## src/rtl/sram_pkg.sv

```systemverilog
// ---------------------------------------------------------------------------
// sram_pkg
// Shared definitions for the asynchronous-SRAM burst controller: default
// parameter values, the controller state encoding and the width of the beat /
// turnaround down-counter.
// ---------------------------------------------------------------------------
package sram_pkg;

  localparam int DEF_ADDR_W      = 13;
  localparam int DEF_DATA_W      = 8;
  localparam int DEF_WAIT_CYCLES = 2;   // legal 0..15
  localparam int DEF_LEN_W       = 4;
  localparam int DEF_TURN_CYCLES = 1;   // legal 1..7

  // Wide enough for WAIT_CYCLES (max 15) and TURN_CYCLES-1 (max 6).
  localparam int CNT_W = 4;

  typedef enum logic [2:0] {
    ST_IDLE    = 3'd0,
    ST_READ    = 3'd1,
    ST_WR_WAIT = 3'd2,
    ST_WRITE   = 3'd3,
    ST_WR_REC  = 3'd4,
    ST_TURN    = 3'd5
  } state_e;

endpackage

```

## src/rtl/sram_beat_timer.sv

```systemverilog
// ---------------------------------------------------------------------------
// sram_beat_timer
// Loadable down-counter that paces SRAM beats and bus turnaround. Loading N
// makes done_o go high N cycles later (immediately for N = 0), so a phase
// that loads N lasts N+1 cycles when it ends on done_o.
//
// Ports
//   clk, reset    clock, synchronous active-high reset
//   load_i        load load_val_i this edge (wins over counting)
//   load_val_i    value to load
//   done_o        counter has reached zero
// ---------------------------------------------------------------------------
module sram_beat_timer
  import sram_pkg::*;
(
  input  logic             clk,
  input  logic             reset,
  input  logic             load_i,
  input  logic [CNT_W-1:0] load_val_i,
  output logic             done_o
);

  logic [CNT_W-1:0] count_q;

  // NOTE: sequential state is updated with non-blocking assignments so every
  // register samples the pre-edge values of the others.
  always_ff @(posedge clk) begin
    if (reset) begin
      count_q <= '0;
    end else if (load_i) begin
      count_q <= load_val_i;
    end else if (count_q != '0) begin
      count_q <= count_q - CNT_W'(1);
    end
  end

  assign done_o = (count_q == '0);

endmodule

```

## src/rtl/sram_burst_ctrl.sv

```systemverilog
// ---------------------------------------------------------------------------
// sram_burst_ctrl
// Burst controller for an asynchronous SRAM. Accepts one read or write burst
// command at a time, paces each beat for WAIT_CYCLES+1 cycles and leaves the
// bus idle for TURN_CYCLES cycles after every burst.
//
// Ports
//   clk, reset                 clock, synchronous active-high reset
//   cmd_valid/cmd_ready        command handshake (ready only in IDLE)
//   cmd_re, cmd_addr, cmd_len  1 = read; start address; beats minus one
//   wr_data/wr_valid/wr_ready  write beat handshake (ready only in WR_WAIT)
//   rd_data/rd_valid           read beat data with one-cycle strobe
//   busy                       controller not in IDLE
//   sram_address               SRAM address pins
//   sram_data_write/_read      SRAM data out / in
//   sram_data_oe               drive SRAM data pins
//   n_ce1, ce2, n_we, n_oe     SRAM strobes decoded from ce/we/oe registers
// ---------------------------------------------------------------------------
module sram_burst_ctrl
  import sram_pkg::*;
#(
  parameter int ADDR_W      = DEF_ADDR_W,
  parameter int DATA_W      = DEF_DATA_W,
  parameter int WAIT_CYCLES = DEF_WAIT_CYCLES,
  parameter int LEN_W       = DEF_LEN_W,
  parameter int TURN_CYCLES = DEF_TURN_CYCLES
) (
  input  logic              clk,
  input  logic              reset,
  input  logic              cmd_valid,
  output logic              cmd_ready,
  input  logic              cmd_re,
  input  logic [ADDR_W-1:0] cmd_addr,
  input  logic [LEN_W-1:0]  cmd_len,
  input  logic [DATA_W-1:0] wr_data,
  input  logic              wr_valid,
  output logic              wr_ready,
  output logic [DATA_W-1:0] rd_data,
  output logic              rd_valid,
  output logic              busy,
  output logic [ADDR_W-1:0] sram_address,
  output logic [DATA_W-1:0] sram_data_write,
  input  logic [DATA_W-1:0] sram_data_read,
  output logic              sram_data_oe,
  output logic              n_ce1,
  output logic              ce2,
  output logic              n_we,
  output logic              n_oe
);

  localparam logic [CNT_W-1:0] BEAT_LOAD = CNT_W'(WAIT_CYCLES);
  localparam logic [CNT_W-1:0] TURN_LOAD = CNT_W'(TURN_CYCLES - 1);

  state_e              state_q, state_d;
  logic                ce_q, ce_d;
  logic                we_q, we_d;
  logic                oe_q, oe_d;
  logic                data_oe_q, data_oe_d;
  logic                cmd_ready_q, cmd_ready_d;
  logic                wr_ready_q, wr_ready_d;
  logic                rd_valid_q, rd_valid_d;
  logic                busy_q, busy_d;
  logic [ADDR_W-1:0]   addr_q, addr_d;
  logic [DATA_W-1:0]   wdata_q, wdata_d;
  logic [DATA_W-1:0]   rdata_q, rdata_d;
  logic [LEN_W-1:0]    beats_q, beats_d;     // beats remaining after the current one

  logic                tmr_load;
  logic [CNT_W-1:0]    tmr_val;
  logic                tmr_done;

  sram_beat_timer u_timer (
    .clk        (clk),
    .reset      (reset),
    .load_i     (tmr_load),
    .load_val_i (tmr_val),
    .done_o     (tmr_done)
  );

  // NOTE: every signal written here gets a default first, so no path leaves
  // it unassigned and no latch is inferred.
  always_comb begin
    state_d    = state_q;
    ce_d       = ce_q;
    we_d       = we_q;
    oe_d       = oe_q;
    data_oe_d  = data_oe_q;
    addr_d     = addr_q;
    wdata_d    = wdata_q;
    rdata_d    = rdata_q;
    beats_d    = beats_q;
    rd_valid_d = 1'b0;
    tmr_load   = 1'b0;
    tmr_val    = '0;

    unique case (state_q)
      ST_IDLE: begin
        // cmd_ready_q is low in the first cycle after reset even though the
        // state is IDLE, so it gates acceptance rather than the state alone.
        if (cmd_valid && cmd_ready_q) begin
          addr_d  = cmd_addr;
          beats_d = cmd_len;
          ce_d    = 1'b1;
          we_d    = 1'b0;
          if (cmd_re) begin
            state_d   = ST_READ;
            oe_d      = 1'b1;
            data_oe_d = 1'b0;
            tmr_load  = 1'b1;
            tmr_val   = BEAT_LOAD;
          end else begin
            state_d   = ST_WR_WAIT;
            oe_d      = 1'b0;
            data_oe_d = 1'b1;
          end
        end
      end

      ST_READ: begin
        if (tmr_done) begin
          rdata_d    = sram_data_read;
          rd_valid_d = 1'b1;
          tmr_load   = 1'b1;
          if (beats_q != '0) begin
            // Next beat follows directly with ce/oe still asserted.
            beats_d = beats_q - LEN_W'(1);
            addr_d  = addr_q + ADDR_W'(1);
            tmr_val = BEAT_LOAD;
          end else begin
            ce_d    = 1'b0;
            oe_d    = 1'b0;
            state_d = ST_TURN;
            tmr_val = TURN_LOAD;
          end
        end
      end

      ST_WR_WAIT: begin
        if (wr_valid && wr_ready_q) begin
          wdata_d  = wr_data;
          we_d     = 1'b1;
          state_d  = ST_WRITE;
          tmr_load = 1'b1;
          tmr_val  = BEAT_LOAD;
        end
      end

      ST_WRITE: begin
        if (tmr_done) begin
          we_d    = 1'b0;
          state_d = ST_WR_REC;
        end
      end

      // Single recovery cycle: address and data stay put after we falls.
      ST_WR_REC: begin
        if (beats_q != '0) begin
          beats_d = beats_q - LEN_W'(1);
          addr_d  = addr_q + ADDR_W'(1);
          state_d = ST_WR_WAIT;
        end else begin
          ce_d      = 1'b0;
          data_oe_d = 1'b0;
          state_d   = ST_TURN;
          tmr_load  = 1'b1;
          tmr_val   = TURN_LOAD;
        end
      end

      ST_TURN: begin
        if (tmr_done) begin
          state_d = ST_IDLE;
        end
      end

      default: state_d = ST_IDLE;
    endcase

    // Handshake and status outputs are registered copies of the next state.
    cmd_ready_d = (state_d == ST_IDLE);
    wr_ready_d  = (state_d == ST_WR_WAIT);
    busy_d      = (state_d != ST_IDLE);
  end

  always_ff @(posedge clk) begin
    if (reset) begin
      state_q     <= ST_IDLE;
      ce_q        <= 1'b0;
      we_q        <= 1'b0;
      oe_q        <= 1'b0;
      data_oe_q   <= 1'b0;
      cmd_ready_q <= 1'b0;
      wr_ready_q  <= 1'b0;
      rd_valid_q  <= 1'b0;
      busy_q      <= 1'b0;
      addr_q      <= '0;
      wdata_q     <= '0;
      rdata_q     <= '0;
      beats_q     <= '0;
    end else begin
      state_q     <= state_d;
      ce_q        <= ce_d;
      we_q        <= we_d;
      oe_q        <= oe_d;
      data_oe_q   <= data_oe_d;
      cmd_ready_q <= cmd_ready_d;
      wr_ready_q  <= wr_ready_d;
      rd_valid_q  <= rd_valid_d;
      busy_q      <= busy_d;
      addr_q      <= addr_d;
      wdata_q     <= wdata_d;
      rdata_q     <= rdata_d;
      beats_q     <= beats_d;
    end
  end

  assign cmd_ready       = cmd_ready_q;
  assign wr_ready        = wr_ready_q;
  assign rd_valid        = rd_valid_q;
  assign rd_data         = rdata_q;
  assign busy            = busy_q;
  assign sram_address    = addr_q;
  assign sram_data_write = wdata_q;
  assign sram_data_oe    = data_oe_q;

  // Strobe pins decode straight from the ce/we/oe registers.
  assign n_ce1 = ~ce_q;
  assign ce2   = ce_q;
  assign n_we  = ~we_q;
  assign n_oe  = ~oe_q;

endmodule
```

## config.mk

```make
export PLATFORM = asap7
export DESIGN_NAME = sram_burst_ctrl
export DESIGN_NICKNAME = d
export VERILOG_FILES = /design/src/rtl/sram_pkg.sv /design/src/rtl/sram_beat_timer.sv /design/src/rtl/sram_burst_ctrl.sv
export SDC_FILE = /design/constraint.sdc
export NUM_CORES = 1
export LEC_CHECK = 0
export BUFFER_PORTS_ARGS = -buffer_cell BUFx2_ASAP7_75t_R
export CAP_MARGIN = 10
export CORE_MARGIN = 0.75
export CORE_UTILIZATION = 40
export CORNER = TC
export CTS_CLUSTER_DIAMETER = 5
export DETAILED_ROUTE_END_ITERATION = 12
export PLACE_DENSITY_LB_ADDON = 0.1
export SLEW_MARGIN = 20
export SYNTH_ARGS = -nofsm -noshare
export SYNTH_HDL_FRONTEND = slang
export SYNTH_SLANG_ARGS = --single-unit
```

## constraint.sdc

```tcl
# times in ps, capacitances in fF
create_clock -name clk -period 745 [get_ports clk]
set_clock_uncertainty 15 [all_clocks]
set_input_delay 149 -clock clk [delete_from_list [all_inputs] [get_ports clk]]
set_output_delay 149 -clock clk [all_outputs]
set_load 1 [all_outputs]
```

==> results.sh <==
export IMPL_grt_max_degree=34
export IMPL_synth_area_leaders="DFFHQNx1 (37%), OA211x2 (7.1%), AO21x1 (6.0%)"
export IMPL_required_ps=776
export IMPL_diodes=0
export IMPL_timing_fmax_mhz=2430
export IMPL_synthDistinctLibCells=35
export IMPL_synth_seq_cells=48
export IMPL_area_growth_pct=17.3
export IMPL_die_area_sq_um=126
export IMPL_critical_path_endpoint_type="register"
export IMPL_synthesis_nets=344
export IMPL_worstHoldPathType="register to register"
export IMPL_grt_ovfl_total=0
export IMPL_dieWidth_microns=11.2
export IMPL_fin_nets=409
export IMPL_num_vias=2979
export IMPL_synthXorXnorAreaFrac=0.00847
export IMPL_vias_per_cell=6.74
export IMPL_setup_tns_ps=0
export IMPL_grt_pass1_vias=2767
export IMPL_track_usage=0.0759
export IMPL_setup_viol=0
export IMPL_period_share=0.553
export IMPL_synthCells=306
export IMPL_clkTransAtPathRegs_ps=51
export IMPL_cp_max_fo=13
export IMPL_rows=35
export IMPL_wl_per_cell_microns=1.76
export IMPL_dp_hpwl_microns=567
export IMPL_cp_arrival_ps=443
export IMPL_hp_start="we_q"
export IMPL_drc=0
export IMPL_gp_congestion=0.539
export IMPL_start_util=0.412
export IMPL_slew_violations=0
export IMPL_coreArea_sq_um=91.9
export IMPL_synth_seq_area_share=0.370
export IMPL_ctsHoldBuffers=0
export IMPL_synth_fa_ha_area_frac=0.00347
export IMPL_synth_simple_area_share=0.250
export IMPL_cts_resized=0
export IMPL_wl_microns=778
export IMPL_yosys_area_top_type_share=0.370
export IMPL_maxCapViolations=0
export IMPL_slew_headroom=0.358
export IMPL_crit_path_start="state_q[0]"
export IMPL_die_h_microns=11.2
export IMPL_clock_path_buffers=2
export IMPL_tightestPinTransition_ps=205
export IMPL_synth_flop_cell="DFFHQNx1"
export IMPL_antenna_left=0
export IMPL_drtIter0Drc=72
export IMPL_cts_sinks=48
export IMPL_whs_ps=36.5
export IMPL_start_kind="register"
export IMPL_htreeDepth=2
export IMPL_yosys_area_top_type="DFFHQNx1"
export IMPL_ir_drop_mv=1.97
export IMPL_avgSynthCellArea_sq_um=0.124
export IMPL_ys_warn_count=1
export IMPL_dr_pass1_iters=4
export IMPL_async_flop_share=0
export IMPL_critPathKind="register to register"
export IMPL_io_buffers=75
export IMPL_outcome="complete, no violations"
export IMPL_post_cts_setup_buffer_count=0
export IMPL_fin_crit_ps=412
export IMPL_drive_above_1_share=0.435
export IMPL_cts_buffers=5
export IMPL_cts_root_buf="BUFx2"
export IMPL_grt_pass1_wl_microns=1250
export IMPL_leakage_nw=40.9
export IMPL_nFillCells=523
export IMPL_clock_latency_ps=59
export IMPL_cts_tree="built"
export IMPL_p_total_uw=321
export IMPL_power_density_nw_per_um2=7220
export IMPL_synth_compound_area_frac=0.269
export IMPL_rsz0062_at_grt="no"
export IMPL_synth_comb_area_leader="compound AO/OA/AOI/OAI gates"
export IMPL_num_io_pins=76
export IMPL_syn_area_sq_um=37.9
export IMPL_reg2reg_from="state_q[0]"
export IMPL_finalHoldViolations=0
==> metal layers <==
metal | part of all wire | wire length, microns | global-route usage | up-vias
M3 | 0.44 | 342 | 0.141 | 177
M5 | 0.044 | 34 | 0.0211 | 0
M2 | 0.42 | 328 | 0.183 | 1562
M7 | 0 | 0 | 0 | -
M4 | 0.094 | 73 | 0.0255 | 52
M6 | 0 | 0 | 0 | 0
M1 | - | - | - | 1188
==> synthesized netlist by cell type, types with 3 or more instances <==
| master | n |
|---|---|
| OA211x2 | 23 |
| AOI21x1 | 11 |
| DFFHQNx1 | 48 |
| AND3x1 | 11 |
| OA21x2 | 15 |
| OR2x2 | 19 |
| AND2x2 | 12 |
| OR5x1 | 3 |
| NOR2x1 | 14 |
| BUFx2 | 10 |
| NAND2x1 | 14 |
| OR3x1 | 10 |
| BUFx6f | 5 |
| OR4x1 | 8 |
| AO32x1 | 3 |
| AO21x1 | 26 |
| INVx1 | 45 |
| AND4x1 | 5 |
| AO32x2 | 3 |
==> cell families (layout without fill, tap and decap cells) <==
group	Yosys count	in the layout
simple gates	101	101
compound gates	92	92
buf+inv	62	128
flops	48	48
xor+xnor	2	2
fa+ha+maj	1	1
==> stage by stage <==
stage          setup slack [ps]  area, sq um  std cells  utilization
2_1_floorplan               385         37.9        306            -
3_3_place_gp                321         43.6        434        0.474
3_5_place_dp                320         43.6        434        0.474
4_1_cts                     336         44.4        442        0.483
5_1_grt                     320         44.4        442        0.483
6_report                    333         44.4        442        0.483
==> placed cells by master, fill, tap and decap left out, types with 10 or more instances in the layout <==
cell / netlist / final
NOR2x1: 14 / 14
AND3x1: 11 / 11
INVx1: 45 / 45
OA21x2: 15 / 15
NAND2x1: 14 / 14
AND2x2: 12 / 12
AO21x1: 26 / 26
OR3x1: 10 / 10
AOI21x1: 11 / 11
DFFHQNx1: 48 / 48
BUFx2: 10 / 80
OR2x2: 19 / 19
OA211x2: 23 / 23
==> cell type report <==
cell class / instances / area, sq um / share of cell area
Multi-Input combinational cell: 196 / 20.1 / 0.453
Tap cell: 70 / 2.04 / 0.0460
Timing Repair Buffer: 75 / 5.47 / 0.123
Inverter: 45 / 1.97 / 0.0443
Sequential cell: 48 / 14.0 / 0.315
Clock inverter: 3 / 0.467 / 0.0105
Clock buffer: 5 / 0.365 / 0.00821
==> flip-flops by register name, summed over array words and instances, names as in the netlist <==
name / cells
oe_q: 1
wr_ready: 1
ce2: 1
we_q: 1
sram_data_write: 8
busy: 1
beats_q: 4
u_timer.count_q: 4
rd_valid: 1
state_q: 3
sram_data_oe: 1
cmd_ready: 1
rd_data: 8
sram_address: 13
==> worst paths after layout <==
path                      end  cells after the start  slack [ps]
max          sram_address[12]                      5         333
min                      we_q                      1          36
max reg2reg  sram_address[12]                      5         333
min reg2reg              we_q                      1          36
==> critical path, stage by stage, from the launching register on <==
cell and delay [ps]:
DFFHQNx1 97, INVx1 70, AND3x1 75, AO221x1 76, AND2x2 37, AO32x2 28
==> where the power goes <==
group	leakage, nW	switching [mW]	total, mW	internal, mW
Clock	0.637	0.0275	0.0367	0.00916
Sequential	10.6	0.0186	0.127	0.109
Combinational	29.6	0.0828	0.157	0.0739
Note: power is estimated with default switching activity, not from simulation.
